===== src/rtl/gate_selftest_ctrl.sv =====
// rtl/gate_selftest_ctrl.sv - exhaustive truth-table sweep and checker for parallel 2-input gate implementations
module gate_selftest_ctrl #(
  parameter int N_IMPL = 3,
  parameter int SETTLE = 2
) (
  input  logic              clk,
  input  logic              rst,
  input  logic              start,
  input  logic              abort,
  input  logic [1:0]        op_sel,
  input  logic [N_IMPL-1:0] dut_y,
  output logic              dut_a,
  output logic              dut_b,
  output logic              busy,
  output logic              done,
  output logic              pass,
  output logic [N_IMPL-1:0] fail_mask,
  output logic [1:0]        fail_vec,
  output logic [2:0]        err_count
);

  typedef enum logic [2:0] {IDLE, DRIVE, SETTLE_WAIT, CHECK, FINISH} state_t;

  // DRIVE itself and CHECK each take one cycle, so the wait covers the rest.
  localparam logic [3:0] SETTLE_LOAD = (SETTLE > 1) ? 4'(SETTLE - 2) : 4'd0;

  state_t            state;
  state_t            state_nxt;
  logic [1:0]        k;
  logic [1:0]        op_q;
  logic [3:0]        cnt;
  logic              exp_bit;
  logic [N_IMPL-1:0] mismatch;

  always_comb begin
    state_nxt = state;
    case (state)
      IDLE:        if (start) state_nxt = DRIVE;
      DRIVE:       state_nxt = (SETTLE == 1) ? CHECK : SETTLE_WAIT;
      SETTLE_WAIT: if (cnt == 4'd0) state_nxt = CHECK;
      CHECK:       state_nxt = (k == 2'd3) ? FINISH : DRIVE;
      FINISH:      state_nxt = IDLE;
      default:     state_nxt = IDLE;
    endcase
    if (abort) state_nxt = IDLE;
  end

  // Case-equality so an X/Z implementation output is reported as a mismatch.
  always_comb begin
    exp_bit  = 1'b0;
    mismatch = '0;
    case (op_q)
      2'b00:   exp_bit = dut_a & dut_b;
      2'b01:   exp_bit = dut_a | dut_b;
      2'b10:   exp_bit = dut_a ^ dut_b;
      default: exp_bit = ~(dut_a & dut_b);
    endcase
    for (int i = 0; i < N_IMPL; i++) begin
      mismatch[i] = (dut_y[i] !== exp_bit);
    end
  end

  always_ff @(posedge clk) begin
    if (rst) begin
      state     <= IDLE;
      k         <= 2'd0;
      op_q      <= 2'd0;
      cnt       <= 4'd0;
      dut_a     <= 1'b0;
      dut_b     <= 1'b0;
      busy      <= 1'b0;
      done      <= 1'b0;
      pass      <= 1'b0;
      fail_mask <= '0;
      fail_vec  <= 2'd0;
      err_count <= 3'd0;
    end else begin
      state <= state_nxt;
      done  <= 1'b0;
      if (abort) begin
        // Partial fail_mask/fail_vec/err_count are kept for post-mortem.
        busy  <= 1'b0;
        pass  <= 1'b0;
        dut_a <= 1'b0;
        dut_b <= 1'b0;
        k     <= 2'd0;
      end else begin
        case (state)
          IDLE: begin
            if (start) begin
              busy      <= 1'b1;
              op_q      <= op_sel;
              k         <= 2'd0;
              pass      <= 1'b0;
              fail_mask <= '0;
              fail_vec  <= 2'd0;
              err_count <= 3'd0;
            end
          end
          DRIVE: begin
            {dut_a, dut_b} <= k;
            cnt            <= SETTLE_LOAD;
          end
          SETTLE_WAIT: cnt <= cnt - 4'd1;
          CHECK: begin
            fail_mask <= fail_mask | mismatch;
            if (|mismatch) begin
              err_count <= err_count + 3'd1;
              if (err_count == 3'd0) fail_vec <= k;
            end
            if (k != 2'd3) k <= k + 2'd1;
          end
          FINISH: begin
            done  <= 1'b1;
            busy  <= 1'b0;
            pass  <= (err_count == 3'd0);
            dut_a <= 1'b0;
            dut_b <= 1'b0;
          end
          default: ;
        endcase
      end
    end
  end

endmodule


===== config.mk =====
export PLATFORM = asap7
export DESIGN_NAME = gate_selftest_ctrl
export DESIGN_NICKNAME = d
export VERILOG_FILES = /design/src/rtl/gate_selftest_ctrl.sv
export SDC_FILE = /design/constraint.sdc
export NUM_CORES = 1
export LEC_CHECK = 0
export BUFFER_PORTS_ARGS = -buffer_cell BUFx4_ASAP7_75t_R
export CAP_MARGIN = 40
export CORE_UTILIZATION = 57
export CORNER = BC
export DETAILED_ROUTE_END_ITERATION = 8
export PLACE_DENSITY = 0.91
export SYNTH_ARGS = -nofsm -noshare
export SYNTH_HDL_FRONTEND = slang
export SYNTH_SLANG_ARGS = --single-unit

===== constraint.sdc =====
# times in ps, capacitances in fF
create_clock -name clk -period 270 [get_ports clk]
set_clock_uncertainty 5 [all_clocks]
set_input_delay 13.5 -clock clk [delete_from_list [all_inputs] [get_ports clk]]
set_output_delay 13.5 -clock clk [all_outputs]
set_load 0.5 [all_outputs]

===== asap7_excerpts/config.mk =====
# From asap7/config.mk (excerpt)
# The design's config.mk overrides what is set with ?=.
export DONT_USE_CELLS          = *x1p*_ASAP7* *xp*_ASAP7*
export DONT_USE_CELLS          += SDF* ICG*
export PLACE_DENSITY ?= 0.60
export MIN_ROUTING_LAYER       ?= M2
export MIN_CLK_ROUTING_LAYER   ?= M4
export MAX_ROUTING_LAYER       ?= M7

===== asap7_excerpts/tech.lef =====
# From asap7/lef/asap7_tech_1x_201209.lef (excerpt)
LAYER M2
  TYPE ROUTING ;
  DIRECTION HORIZONTAL ;
  WIDTH 0.018 ;
  PITCH 0.045 0.036 ;
END M2
LAYER M3
  TYPE ROUTING ;
  DIRECTION VERTICAL ;
  PITCH 0.036 ;
  WIDTH 0.018 ;
END M3
LAYER M4
  TYPE ROUTING ;
  DIRECTION HORIZONTAL ;
  PITCH 0.048 ;
  WIDTH 0.024 ;
END M4
LAYER M5
  TYPE ROUTING ;
  DIRECTION VERTICAL ;
  PITCH 0.048 ;
  WIDTH 0.024 ;
END M5
LAYER M6
  TYPE ROUTING ;
  DIRECTION HORIZONTAL ;
  PITCH 0.064 ;
  WIDTH 0.032 ;
END M6
LAYER M7
  TYPE ROUTING ;
  DIRECTION VERTICAL ;
  PITCH 0.064 ;
  WIDTH 0.032 ;
  TYPE ROUTING ;
  DIRECTION VERTICAL ;
END M7
# From asap7/lef/asap7sc7p5t_28_R_1x_220121a.lef (excerpt)
SITE asap7sc7p5t
  CLASS CORE ;
  SIZE 0.054 BY 0.270 ;
END asap7sc7p5t

===== asap7_excerpts/setRC.tcl =====
# From asap7/setRC.tcl (excerpt)
# Resistance in kohm and capacitance in fF, per um of wire. Final timing uses extracted values instead.
set_layer_rc -layer M2 -resistance 4.62311E-02 -capacitance 1.84542E-01
set_layer_rc -layer M3 -resistance 3.63251E-02 -capacitance 1.53955E-01
set_layer_rc -layer M4 -resistance 2.03083E-02 -capacitance 1.89434E-01
set_layer_rc -layer M5 -resistance 1.93005E-02 -capacitance 1.71593E-01
set_layer_rc -layer M6 -resistance 1.18619E-02 -capacitance 1.76146E-01
set_layer_rc -layer M7 -resistance 1.25311E-02 -capacitance 1.47030E-01
set_wire_rc -signal -resistance 3.23151E-02 -capacitance 1.73323E-01
set_wire_rc -clock -resistance 5.13971E-02 -capacitance 1.44549E-01

===== asap7_excerpts/cells.lib =====
/* An excerpt, not the whole library; the values are those that the flow read. Cells: for some kinds
   of gate, the type with the most instances after synthesis of run 1. It also covers part of the
   worst setup path after layout of run 1. Delay tables are given for some arcs of that path, cut to
   the rows and columns near its slews and loads. Where several tables fit an arc's edges, the
   slowest sets its delay; tables that set no delay on this path are left out. All files have the
   units and conditions of the first. Other cells, attributes and tables are omitted. */
/* asap7/lib/NLDM/asap7sc7p5t_AO_RVT_FF_nldm_211120.lib.gz */
library (asap7sc7p5t_AO_RVT_FF_nldm_211120) {
  delay_model : table_lookup;
  capacitive_load_unit (1,ff);
  leakage_power_unit : "1pW";
  time_unit : "1ps";
  voltage_unit : "1V";
  nom_temperature : 0;
  nom_voltage : 0.77;
  operating_conditions (PVT_0P77V_0C) {
    process : 1;
    temperature : 0;
    voltage : 0.77;
  }
  lu_table_template (delay_template_7x7_x1) {
    variable_1 : input_net_transition;
    variable_2 : total_output_net_capacitance;
  }
  cell (AO33x2_ASAP7_75t_R) {
    area : 0.1458;
    pin (Y) {
      direction : output;
      function : "(A1 * A2 * A3) + (B1 * B2 * B3)";
      max_capacitance : 92.16;
      timing () {
        related_pin : "A3";
        timing_sense : positive_unate;
        timing_type : combinational;
        when : "(A1 * A2 * B1 * !B2 * !B3)";
        cell_rise (delay_template_7x7_x1) {
          index_1 ("5, 10");
          index_2 ("1.44, 2.88");
          values ( \
            "22.9764, 26.0788", \
            "23.7222, 26.8132" \
          );
        }
      }
    }
    pin (A1) {
      direction : input;
      capacitance : 0.545852;
    }
    pin (A2) {
      direction : input;
      capacitance : 0.48147;
    }
    pin (A3) {
      direction : input;
      capacitance : 0.514887;
    }
    pin (B1) {
      direction : input;
      capacitance : 0.579361;
    }
    pin (B2) {
      direction : input;
      capacitance : 0.521092;
    }
    pin (B3) {
      direction : input;
      capacitance : 0.542474;
    }
  }
}
/* asap7/lib/NLDM/asap7sc7p5t_INVBUF_RVT_FF_nldm_220122.lib.gz */
library (asap7sc7p5t_INVBUF_RVT_FF_nldm_211120) {
  lu_table_template (delay_template_7x7_x1) {
    variable_1 : input_net_transition;
    variable_2 : total_output_net_capacitance;
  }
  cell (INVx1_ASAP7_75t_R) {
    area : 0.04374;
    leakage_power () {
      value : 32.6162;
    }
    pin (Y) {
      direction : output;
      function : "!A";
      max_capacitance : 46.08;
      timing () {
        related_pin : "A";
        timing_sense : negative_unate;
        timing_type : combinational;
        cell_rise (delay_template_7x7_x1) {
          index_1 ("40, 80");
          index_2 ("1.44, 2.88, 5.76, 11.52");
          values ( \
            "15.3862, 21.4407, 30.6086, 45.8807", \
            "20.7902, 28.861, 41.2033, 59.6935" \
          );
        }
      }
    }
    pin (A) {
      direction : input;
      capacitance : 0.683716;
    }
  }
}
/* asap7/lib/NLDM/asap7sc7p5t_OA_RVT_FF_nldm_211120.lib.gz */
library (asap7sc7p5t_OA_RVT_FF_nldm_211120) {
  cell (OA21x2_ASAP7_75t_R) {
    area : 0.10206;
    leakage_power () {
      value : 118.393;
    }
    pin (Y) {
      direction : output;
      function : "(A1 * B) + (A2 * B)";
      max_capacitance : 92.16;
    }
    pin (A1) {
      direction : input;
      capacitance : 0.618357;
    }
    pin (A2) {
      direction : input;
      capacitance : 0.64849;
    }
    pin (B) {
      direction : input;
      capacitance : 0.636321;
    }
  }
}
/* asap7/lib/NLDM/asap7sc7p5t_SIMPLE_RVT_FF_nldm_211120.lib.gz */
library (asap7sc7p5t_SIMPLE_RVT_FF_nldm_250407) {
  lu_table_template (delay_template_7x7) {
    variable_1 : input_net_transition;
    variable_2 : total_output_net_capacitance;
  }
  cell (AND3x1_ASAP7_75t_R) {
    area : 0.08748;
    cell_leakage_power : 64.4823;
    leakage_power () {
      value : 64.4823;
    }
    pin (Y) {
      direction : output;
      function : "(A * B * C)";
      max_capacitance : 46.08;
      timing () {
        related_pin : "C";
        timing_sense : positive_unate;
        timing_type : combinational;
        cell_rise (delay_template_7x7) {
          index_1 ("20, 40, 80");
          index_2 ("2.88, 5.76");
          values ( \
            "26.0782, 34.0846", \
            "27.9541, 36.0842", \
            "30.7353, 38.9204" \
          );
        }
      }
    }
    pin (A) {
      direction : input;
      capacitance : 0.653322;
    }
    pin (B) {
      direction : input;
      capacitance : 0.612447;
    }
    pin (C) {
      direction : input;
      capacitance : 0.645417;
    }
  }
  cell (AND5x2_ASAP7_75t_R) {
    area : 0.2916;
    pin (Y) {
      direction : output;
      function : "(A * B * C * D * E)";
      max_capacitance : 368.64;
      timing () {
        related_pin : "D";
        timing_sense : positive_unate;
        timing_type : combinational;
        cell_rise (delay_template_7x7) {
          index_1 ("20, 40");
          index_2 ("5.76, 11.52");
          values ( \
            "38.3119, 47.3859", \
            "40.7251, 49.857" \
          );
        }
      }
    }
    pin (A) {
      direction : input;
      capacitance : 1.08663;
    }
    pin (B) {
      direction : input;
      capacitance : 1.0386;
    }
    pin (C) {
      direction : input;
      capacitance : 1.07039;
    }
    pin (D) {
      direction : input;
      capacitance : 1.03709;
    }
    pin (E) {
      direction : input;
      capacitance : 1.02537;
    }
  }
  cell (OR3x1_ASAP7_75t_R) {
    area : 0.08748;
    pin (Y) {
      direction : output;
      function : "(A) + (B) + (C)";
      max_capacitance : 46.08;
      timing () {
        related_pin : "B";
        timing_sense : positive_unate;
        timing_type : combinational;
        cell_rise (delay_template_7x7) {
          index_1 ("10, 20, 40");
          index_2 ("0.72, 1.44, 2.88");
          values ( \
            "11.9354, 14.0183, 17.9308", \
            "14.0867, 16.209, 20.1569", \
            "16.8454, 18.9615, 22.9153" \
          );
        }
      }
    }
    pin (A) {
      direction : input;
      capacitance : 0.653695;
    }
    pin (B) {
      direction : input;
      capacitance : 0.613187;
    }
    pin (C) {
      direction : input;
      capacitance : 0.646268;
    }
  }
}
/* asap7/lib/NLDM/asap7sc7p5t_SEQ_RVT_FF_nldm_220123.lib */
library (asap7sc7p5t_SEQ_RVT_FF_nldm_220123) {
  lu_table_template (delay_template_7x7) {
    variable_1 : input_net_transition;
    variable_2 : total_output_net_capacitance;
  }
  cell (DFFHQNx1_ASAP7_75t_R) {
    area : 0.2916;
    leakage_power () {
      value : 150.698;
    }
    pin (QN) {
      direction : output;
      function : "IQN";
      max_capacitance : 46.08;
      timing () {
        related_pin : "CLK";
        timing_sense : non_unate;
        timing_type : rising_edge;
        cell_fall (delay_template_7x7) {
          index_1 ("20, 40, 80");
          index_2 ("2.88, 5.76, 11.52, 23.04");
          values ( \
            "45.8049, 54.6668, 69.46, 96.7046", \
            "49.7248, 58.5865, 73.3693, 100.627", \
            "54.8955, 63.7651, 78.5317, 105.809" \
          );
        }
      }
    }
    pin (CLK) {
      direction : input;
      capacitance : 0.52201;
    }
    pin (D) {
      direction : input;
      capacitance : 0.62135;
    }
    ff (IQN,IQNN) {
      clocked_on : "CLK";
      next_state : "!D";
    }
  }
}

**Cells and area after synthesis of run 1, for the excerpt's cell types**

Cells by type:

| library cell | number | area of all instances (um^2) |
|---|---|---|
| INVx1 | 25 | 1.094 |
| DFFHQNx1 | 24 | 6.998 |
| OA21x2 | 10 | 1.021 |
| AND3x1 | 10 | 0.875 |
| OR3x1 | 9 | 0.787 |
| AO33x2 | 2 | 0.292 |
| AND5x2 | 1 | 0.292 |
| types not in the excerpt (24) | 72 | 8.238 |
| all cells | 153 | 19.596 |

**Cell delays on the worst setup path of the routed design of run 1**

Extracted parasitics: loads include the wires, and delays are computed at the effective capacitance, not at the whole load.

- Kind: register to register
- Clock arrival at the launching flip-flop: 36.6 ps

Arcs:

| library cell | pins | edge in and out | input wire delay (ps) | input transition (ps) | load (fF) | cell delay (ps) |
|---|---|---|---|---|---|---|
| DFFHQNx1 | CLK to QN | rise to fall | 0.0 | 30.1 | 8.72 | 63.8 |
| INVx1 | A to Y | fall to rise | 0.9 | 55.0 | 3.54 | 26.5 |
| AND3x1 | C to Y | rise to rise | 0.1 | 34.1 | 4.23 | 30.9 |
| AND5x2 | D to Y | rise to rise | 0.5 | 30.7 | 3.51 | 35.9 |
| OR3x1 | B to Y | rise to rise | 0.4 | 18.3 | 1.15 | 15.0 |
| AO33x2 | A3 to Y | rise to rise | 0.1 | 9.7 | 0.80 | 22.3 |

- Arrival: 233.1 ps
- Required time: 293.8 ps
- Path slack: 60.7 ps

==> PnR_summary.wiki, run 1 <==
{| class="wikitable"
! Metric !! Value
|-
| Clk sink count || 24
|-
| Total setup buffers inserted after CTS || 0
|-
| Number of iterations in the first detailed-routing pass || 2
|-
| Residual DRC || 0
|-
| DIE HEIGHT || 7.86 um
|-
| Number of rows created at floorplan || 21
|-
| Worst rel slew slack || 0.802
|-
| DP Wirelength || 265 um
|-
| Syn_nets || 162
|-
| Overflow left after global routing || 0
|-
| Crit Reg-Reg Startpoint || state[1]
|-
| Terminus of the critical flop-to-flop path || fail_vec[1]
|-
| Routed M4 length || 28 um
|-
| Antenna Violating Nets Remaining || 0
|-
| Instance count along the most critical hold path || 4
|-
| Violation count after the first detailed-route iteration || 45
|-
| Most numerous cell types in the synthesized netlist || INVx1_ASAP7_75t_R (25), DFFHQNx1_ASAP7_75t_R (24), AND3x1_ASAP7_75t_R (10), NOR2x1_ASAP7_75t_R (10), OA21x2_ASAP7_75t_R (10)
|-
| Post-synthesis sequential area ratio || 0.357
|-
| Total of fill cells in the finished design || 176
|-
| Depth of the CTS H-tree || 1
|-
| Ant. Diodes || 0
|-
| Final-stage net count || 186
|-
| Number of buffers added by the clock tree synthesis step || 3
|-
| Run status || finished, final reports clean
|-
| Sort of element at the start of the critical path || register
|-
| Source of the worst hold timing path || start
|-
| Max Fclk || 4780 MHz
|-
| Synth Cell Area || 19.6 um2
|-
| Die X || 7.86 um
|-
| Synth unique cells || 31
|-
| Slew Viols, Final || 0
|-
| Post-route setup TNS || 0 ps
|-
| M3 Wirelength || 173 um
|-
| Total of flip-flops plus latches after synthesis || 24
|-
| M2 layer wirelength in the final routing || 131 um
|-
| Share of final-layout standard cells stronger than drive strength 1 || 0.375
|-
| Hold violation total from the final report || 0
|-
| Power Dens Cells || 10700 mW/mm2
|-
| Number of global-route vias before repair || 1376
|-
| Count of maximum capacitance violations || 0
|-
| Post-cts sizing count || 0
|-
| Worst Path Max Fanout || 10
|-
| Clock tree from TritonCTS || done
|-
| Worst Hold Margin || 3.56 ps
|-
| Number of synthesis warnings || 1
|-
| Clock-pin transition on the worst setup and hold timing paths || 30 ps
|-
| Class of the tightest hold or removal check || primary input to register
|-
| Average routed wire per standard cell || 1.59 um
|-
| Clock period minus worst slack || 209 ps
|-
| Worst Max-Slew Pin Slew || 63.4 ps
|-
| Initial core utilization || 0.593
|-
| Synth Instances || 153
|-
| Flop2flop setup slack || 61 ps
|-
| Cell with the most instances after synthesis || INVx1_ASAP7_75t_R
|-
| Pin count of the biggest net entering global routing || 14
|-
| Worst Hold Endpoint || state[0]
|-
| Hold_buf cts || 5
|-
| Number of I/O pins || 22
|-
| Final period util || 0.775
|-
| Final core area utilization || 0.695
|-
| Most area-consuming cells after synthesis || DFFHQNx1_ASAP7_75t_R (36%), INVx1_ASAP7_75t_R (5.6%), OA21x2_ASAP7_75t_R (5.2%)
|-
| Worst Reg-to-Reg Cells || 5
|-
| Endpoint class of the critical path || register
|-
| Skew-Pair Late Insertion Delay || 37 ps
|-
| Total via count in the routed design || 1414
|-
| Global router's overall resource usage || 0.0743
|-
| First-pass GRT wire length || 591 um
|-
| Fraction of registers with async set/reset || 0
|-
| Classification of the worst setup path || register to register
|-
| Port Buffer Count || 21
|-
| Share of the synthesized area in the top cell type || 0.357
|-
| GPL Wtd Cong || 0.476
|-
| Final wirelength || 346 um
|-
| Die ar. || 61.8 um2
|-
| RSZ-0062 raised after global routing || false
|-
| Cell accounting for the most synthesized area || DFFHQNx1_ASAP7_75t_R
|-
| Data required time at the worst endpoint || 294 ps
|-
| Area grow syn2layout || 17.3%
|-
| Post-detailed-route via-to-cell ratio || 6.49
|-
| Setup-violating endpoint count in the final report || 0
|-
| Mean instance size in the synthesized netlist || 0.128 um2
|-
| Predominant post-synthesis flop cell || DFFHQNx1_ASAP7_75t_R
|-
| Static leakage || 13.9 nW
|-
| Signal arrival time at the worst endpoint || 233 ps
|-
| Clock root cell || BUFx2_ASAP7_75t_R
|-
| Largest vdd supply drop || 6.48 mV
|-
| Core area || 33.1 um2
|-
| Clock buffer depth || 2
|}
[cells by family (layout without fill, tap and decap cells)]
family	after synthesis	in the layout	synth area share
XOR/XNOR	4	4	0.0327
flip-flops	24	24	0.357
buffers and inverters	32	55	0.0900
AND/OR/NAND/NOR	56	56	0.292
AO/OA/AOI/OAI	37	37	0.228
[registers in the layout (all words and copies together) (netlist names), 2 cells and up]
signal,flops
state,3
k,2
err_count,3
op_q,2
cnt,4
fail_mask,3
fail_vec,2
[critical path: stages (launching register included)]
cell	delay, ps
DFFHQNx1_ASAP7_75t_R	64
INVx1_ASAP7_75t_R	27
AND3x1_ASAP7_75t_R	31
AND5x2_ASAP7_75t_R	36
OR3x1_ASAP7_75t_R	15
AO33x2_ASAP7_75t_R	22
[layer usage]
metal,global-route usage,up-vias,share of wire
M1,-,571,-
M2,0.159,745,0.38
M3,0.161,82,0.50
M4,0.0181,16,0.081
M5,0.0231,0,0.032
M6,0,0,0
M7,0,-,0
[worst max path at each step]
| stage | startpoint | end | slack [ps] | cells past startpoint |
|---|---|---|---|---|
| final | state[1] | fail_vec[1] | 61 | 5 |
| after global routing | state[1] | fail_vec[1] | 56 | 5 |
| after CTS | state[1] | fail_vec[1] | 63 | 5 |
| after detailed placement | state[1] | err_count[0] | 63 | 5 |
| after global placement | state[1] | fail_vec[0] | 68 | 5 |
| after floorplan | dut_b | err_count[0] | 78 | 5 |
[cell type report]
class / instances / area [um2] / share of cell area
multi-input combinational: 97 / 10.8 / 0.471
tap: 42 / 1.22 / 0.0533
timing repair buffer: 26 / 2.51 / 0.109
sequential: 24 / 7.00 / 0.304
inverter: 25 / 1.09 / 0.0476
clock buffer: 4 / 0.335 / 0.0146
[through the flow]
| step | setup slack, ps | instance area (um2) | total power [mW] | instances |
|---|---|---|---|---|
| 2_1_floorplan | 78.4 | 19.6 | 0.176 | 153 |
| 3_3_place_gp | 68.1 | 22.3 | 0.183 | 209 |
| 3_5_place_dp | 63.0 | 22.3 | 0.184 | 209 |
| 4_1_cts | 62.7 | 23.0 | 0.247 | 218 |
| 5_1_grt | 56.0 | 23.0 | 0.252 | 218 |
| 6_report | 60.7 | 23.0 | 0.247 | 218 |
[report_power, final]
part           leakage (nW)  internal, mW  switching [mW]
registers              3.95         0.137         0.00353
logic                  9.71        0.0209          0.0191
clock network         0.217        0.0241          0.0421
[cell usage in the layout, fill, tap and decap left out, drive strengths merged]
cell	instances
AND3	10
INV	25
AND4	3
AO211	1
OAI21	3
OA211	5
DFFHQN	24
OA31	1
NOR2	10
AO32	2
OAI22	6
BUF	30
XNOR2	3
OR2	2
OA21	10
NAND3	2
OR4	3
OR3	10
AO21	5
NAND2	5
AND5	1
AO33	2
NOR3	3
XOR2	1
AOI21	2
AND2	7
(Power assumes the default switching activity.)
==> run 2: changes to the inputs <==
Settings changed: CORE_UTILIZATION 57 to 51, PLACE_DENSITY 0.91 to 0.87.
Clock period 270 ps to 170 ps, I/O delays scaled along.
==> run 2 against run 1 <==
Compared with the run above: the flow now finishes with violations (negative setup slack); critical path depth unchanged; sequential share of layout area down 3.8 points; total power up 61%; first-iteration DRC count down 42%; die area up 8.7%; register-to-register slack worse by 69 ps; clock power up 46%; routed wire length up 10%.
==> PnR_summary.wiki, run 2 (same netlist as run 1, synthesis figures left out) <==
{| class="wikitable"
! Metric !! Value
|-
| Static leakage || 18.6 nW
|-
| Global router's overall resource usage || 0.0743
|-
| Power Dens Cells || 15100 mW/mm2
|-
| Overflow left after global routing || 0
|-
| Worst Hold Margin || 2.43 ps
|-
| First-pass GRT wire length || 654 um
|-
| Slowest cell on the critical path || DFFHQNx1_ASAP7_75t_R
|-
| Endpoint class of the critical path || register
|-
| Number of iterations in the first detailed-routing pass || 2
|-
| Number of I/O pins || 22
|-
| Ant. Diodes || 0
|-
| Pwr Total || 0.397 mW
|-
| Antenna Violating Nets Remaining || 0
|-
| Slew Viols, Final || 0
|-
| Final period util || 1.05
|-
| Largest vdd supply drop || 5.82 mV
|-
| Flop2flop setup slack || -8 ps
|-
| Setup-violating endpoint count in the final report || 10
|-
| Violation count after the first detailed-route iteration || 26
|-
| Combined buffer and inverter count along the critical path || 0
|-
| Most common library cell in the layout ignoring fill and taps || BUFx3_ASAP7_75t_R
|-
| Clock tree from TritonCTS || done
|-
| Finished Cell Area || 26.3 um2
|-
| Count of maximum capacitance violations || 0
|-
| Max Fclk || 5620 MHz
|-
| Post-detailed-route via-to-cell ratio || 6.14
|-
| Port Buffer Count || 21
|-
| DP Area || 24.5 um2
|-
| Clock-pin transition on the worst setup and hold timing paths || 32 ps
|-
| Commonest cells after routing, fill and taps aside || BUFx3_ASAP7_75t_R (27), INVx1_ASAP7_75t_R (23), DFFHQNx1_ASAP7_75t_R (23)
|-
| Die X || 8.20 um
|-
| Clock period minus worst slack || 178 ps
|-
| Core area || 36.6 um2
|-
| DP Wirelength || 291 um
|-
| Total via count in the routed design || 1554
|-
| Hold violation total from the final report || 0
|-
| Area grow syn2layout || 34.4%
|-
| Sort of element at the start of the critical path || register
|-
| Signal arrival time at the worst endpoint || 202 ps
|-
| Largest register FFs || 4
|-
| Average routed wire per standard cell || 1.51 um
|-
| Run status || finished, violations left
|-
| DIE HEIGHT || 8.20 um
|-
| Clk sink count || 24
|-
| Residual DRC || 0
|-
| Post-place setup slack || -14.5 ps
|-
| Clock root cell || BUFx2_ASAP7_75t_R
|-
| RSZ-0062 raised after global routing || true
|-
| Number of rows created at floorplan || 22
|-
| Final-stage net count || 219
|-
| GPL Wtd Cong || 0.497
|-
| Share of final-layout standard cells stronger than drive strength 1 || 0.493
|-
| Setup WS post-layout || -7.96 ps
|-
| Largest register by flop count || cnt
|-
| Classification of the worst setup path || register to register
|-
| Clock buffer depth || 2
|-
| Die ar. || 67.2 um2
|-
| Data required time at the worst endpoint || 194 ps
|-
| Ordered cell list for the critical path || OA211x2 -> NOR3x2 -> AND5x2 -> OR3x1 -> AO33x2
|-
| Violations in the final reports || negative setup slack
|-
| Largest stage delay, worst path || 47 ps
|-
| Category of cells accounting for the largest share of critical-path delay || simple AND/OR/NAND/NOR gates
|-
| Worst Path Max Fanout || 4
|-
| Class of the tightest hold or removal check || primary input to register
|-
| Pin count of the biggest net entering global routing || 15
|-
| Number of global-route vias before repair || 1581
|-
| Worst rel slew slack || 0.847
|-
| Worst Max-Slew Pin Slew || 49.1 ps
|-
| Final wirelength || 382 um
|-
| Number of buffers added by the clock tree synthesis step || 3
|-
| Initial core utilization || 0.536
|-
| Depth of the CTS H-tree || 1
|-
| Skew-Pair Late Insertion Delay || 38 ps
|}
-- run 2: what timing repair did --
action	CTS	global route
endpoints found under the hold margin	8	0
setup buffers	5	2
pin swaps	11	10
setup endpoints to repair	8	16
resized for setup	2	7
hold buffers	7	0
gates cloned	0	0
-- run 2: per-stage QoR --
step                setup TNS [ps]   util  cells
global placement             -79.6  0.671    235
global route                 -78.5  0.720    253
CTS                          -48.0  0.710    251
floorplan                    -79.8      -    153
finish                       -44.7  0.720    253
detailed placement            -102  0.671    235
-- run 2: routing by layer --
metal / up-vias / routed length [um] / GRT usage
M1: 636 / - / -
M6: 0 / 0 / 0
M4: 21 / 29 / 0.0227
M5: 0 / 15 / 0.0238
M3: 79 / 200 / 0.166
M7: - / 0 / 0
M2: 818 / 136 / 0.146
-- run 2: worst paths after layout --
kind	from	endpoint	cells after the start
max	dut_a	fail_vec[0]	5
min	rst	err_count[2]	4
max reg2reg	dut_a	fail_vec[0]	5
min reg2reg	busy	busy	2
-- run 2: final cells by class --
class | count | area, um2
Fill cell | 173 | 10.2
Clock inverter | 1 | 0.0729
Timing Repair Buffer | 59 | 5.60
Sequential cell | 24 | 7.01
Multi-Input combinational cell | 97 | 11.0
Tap cell | 44 | 1.28
Clock buffer | 3 | 0.219
Inverter | 25 | 1.12
-- run 2: worst register-to-register path, stage by stage, from the launching register on --
cell	delay (ps)
DFFHQNx1_ASAP7_75t_R	47
OA211x2_ASAP7_75t_R	36
NOR3x2_ASAP7_75t_R	16
AND5x2_ASAP7_75t_R	30
OR3x1_ASAP7_75t_R	14
AO33x2_ASAP7_75t_R	22
-- run 2: power breakdown --
part	total [mW]	switching (mW)	internal (mW)
combinational	0.0798	0.0358	0.0440
clock	0.0964	0.0688	0.0277
sequential	0.221	0.00367	0.217
==> run 3: changes to the inputs <==
Settings changed: CORE_UTILIZATION 51 to 63, CTS_BUF_LIST set to BUFx4_ASAP7_75t_R BUFx8_ASAP7_75t_R, PLACE_DENSITY 0.87 to 0.95.
Clock period 170 ps to 220 ps, I/O delays scaled along.
==> run 3 against run 2 <==
Compared with the run above: the flow now finishes without violations; die area decreased by 15%; design area is 12% lower; combinational power fell by 36%; count of clock-buffer cells in the layout stayed put; routed wire length fell by 10%; worst hold slack got worse by 0.35 ps; flip-flop and latch count is the same; cell count fell by 13%; global-route usage is 0.23 points higher; first-iteration DRC count is 19% higher; critical path depth unchanged; critical path type unchanged.
==> PnR_summary.wiki, run 3 (same netlist as run 1, synthesis figures left out) <==
{| class="wikitable"
! Metric !! Value
|-
| Classification of the worst setup path || register to register
|-
| Run status || finished, final reports clean
|-
| Share of final-layout standard cells stronger than drive strength 1 || 0.385
|-
| Post-route setup TNS || 0 ps
|-
| Number of I/O pins || 22
|-
| Number of global-route vias before repair || 1336
|-
| Data required time at the worst endpoint || 247 ps
|-
| Pwr Total || 0.304 mW
|-
| Largest vdd supply drop || 9.04 mV
|-
| Global router's overall resource usage || 0.0766
|-
| Violation count after the first detailed-route iteration || 31
|-
| Overflow left after global routing || 0
|-
| Slowest cell on the critical path || DFFHQNx1_ASAP7_75t_R
|-
| Sort of element at the start of the critical path || register
|-
| Clock tree from TritonCTS || done
|-
| Clock root cell || BUFx4_ASAP7_75t_R
|-
| Cells after DPL || 210
|-
| Residual DRC || 0
|-
| Max Fclk || 5090 MHz
|-
| Combined buffer and inverter count along the critical path || 0
|-
| Ant. Diodes || 0
|-
| Clock period minus worst slack || 197 ps
|-
| Antenna Violating Nets Remaining || 0
|-
| DIE HEIGHT || 7.58 um
|-
| Commonest cells after routing, fill and taps aside || INVx1_ASAP7_75t_R (25), DFFHQNx1_ASAP7_75t_R (24), BUFx4_ASAP7_75t_R (24)
|-
| Number of rows created at floorplan || 20
|-
| Ordered cell list for the critical path || OA211x2 -> NOR3x2 -> AND5x2 -> OR3x1 -> AO33x2
|-
| Slew Viols, Final || 0
|-
| Signal arrival time at the worst endpoint || 224 ps
|-
| Skew-Pair Late Insertion Delay || 40 ps
|-
| Largest register FFs || 4
|-
| Number of iterations in the first detailed-routing pass || 2
|-
| Pin count of the biggest net entering global routing || 13
|-
| DP Wirelength || 278 um
|-
| Final period util || 0.893
|-
| Power Dens Cells || 13100 mW/mm2
|-
| Core area || 29.7 um2
|-
| Total of fill cells in the finished design || 139
|-
| Post-cts sizing count || 0
|-
| Hold violation total from the final report || 0
|-
| Category of cells accounting for the largest share of critical-path delay || simple AND/OR/NAND/NOR gates
|-
| Largest stage delay, worst path || 51 ps
|-
| Post-detailed-route via-to-cell ratio || 6.46
|-
| First-pass GRT wire length || 591 um
|-
| Initial core utilization || 0.659
|-
| Clock buffer depth || 2
|-
| Count of maximum capacitance violations || 0
|-
| Depth of the CTS H-tree || 1
|-
| Die X || 7.58 um
|-
| Final-stage net count || 190
|-
| Number of buffers added by the clock tree synthesis step || 3
|-
| Worst Path Max Fanout || 6
|-
| RSZ-0062 raised after global routing || false
|-
| Average routed wire per standard cell || 1.56 um
|-
| Endpoint class of the critical path || register
|-
| GPL Wtd Cong || 0.490
|-
| Port Buffer Count || 21
|-
| Die ar. || 57.4 um2
|-
| Largest register by flop count || cnt
|-
| Class of the tightest hold or removal check || primary input to register
|-
| Final instance count without filler cells || 219
|-
| Clk sink count || 24
|-
| Area grow syn2layout || 18.6%
|-
| Worst rel slew slack || 0.839
|-
| Most common library cell in the layout ignoring fill and taps || INVx1_ASAP7_75t_R
|-
| Static leakage || 14.3 nW
|-
| Total via count in the routed design || 1415
|-
| Clock-pin transition on the worst setup and hold timing paths || 18 ps
|-
| Final wirelength || 342 um
|-
| Worst Max-Slew Pin Slew || 51.5 ps
|-
| Setup-violating endpoint count in the final report || 0
|}
## run 3: cell count changes in the layout (fill, tap and decap cells not counted), sizes merged
cell and delta:
BUF -29, INV -1
## run 3: power by group
group	switching (mW)	leakage (nW)	internal [mW]	total, mW
sequential	0.00355	3.95	0.168	0.172
combinational	0.0244	10.1	0.0267	0.0512
clock	0.0480	0.228	0.0331	0.0811
total	0.0760	14.3	0.228	0.304
## run 3: tightest hold or removal path: stages
cell and delay, ps:
BUFx2_ASAP7_75t_R 10, BUFx4_ASAP7_75t_R 20, OR4x1_ASAP7_75t_R 12, INVx1_ASAP7_75t_R 5
## run 3: worst paths after layout
| kind | slack, ps | from | cells after the start | to |
|---|---|---|---|---|
| worst max-delay path | 23 | dut_b | 5 | fail_vec[1] |
| worst min-delay path | 2 | rst | 4 | k[1] |
| worst max register to register | 23 | dut_b | 5 | fail_vec[1] |
| worst min register to register | 41 | fail_mask[0] | 2 | fail_mask[0] |
## run 3: repair_timing
| action | CTS | global route |
|---|---|---|
| hold endpoints to repair | 8 | 0 |
| setup buffers | 0 | 0 |
| hold buffers | 6 | 0 |
## run 3: final cells by class
class | instances | area (um2) | area share
Tap cell | 40 | 1.17 | 0.0502
Timing Repair Buffer | 30 | 2.84 | 0.122
Inverter | 25 | 1.09 | 0.0471
Clock buffer | 3 | 0.306 | 0.0132
Sequential cell | 24 | 7.00 | 0.301
Multi-Input combinational cell | 97 | 10.8 | 0.466
## run 3: per-stage QoR
step / setup slack [ps] / utilization / area (um2) / hold slack (ps)
after floorplan: 28.4 / - / 19.6 / 17.1
after global placement: 25.5 / 0.756 / 22.5 / 24.8
after detailed placement: 20.5 / 0.756 / 22.5 / 25.1
after CTS: 24.9 / 0.781 / 23.2 / 1.26
after global routing: 19.8 / 0.781 / 23.2 / 1.50
final: 23.5 / 0.781 / 23.2 / 2.08
## run 3: metal layers
metal	up-vias	part of all wire	GRT usage	routed length (um)
M4	16	0.067	0.0207	23
M1	578	-	-	-
M2	751	0.37	0.160	126
M3	70	0.54	0.172	185
M6	0	0	0	0
M7	-	0	0	0
M5	0	0.023	0.0160	8
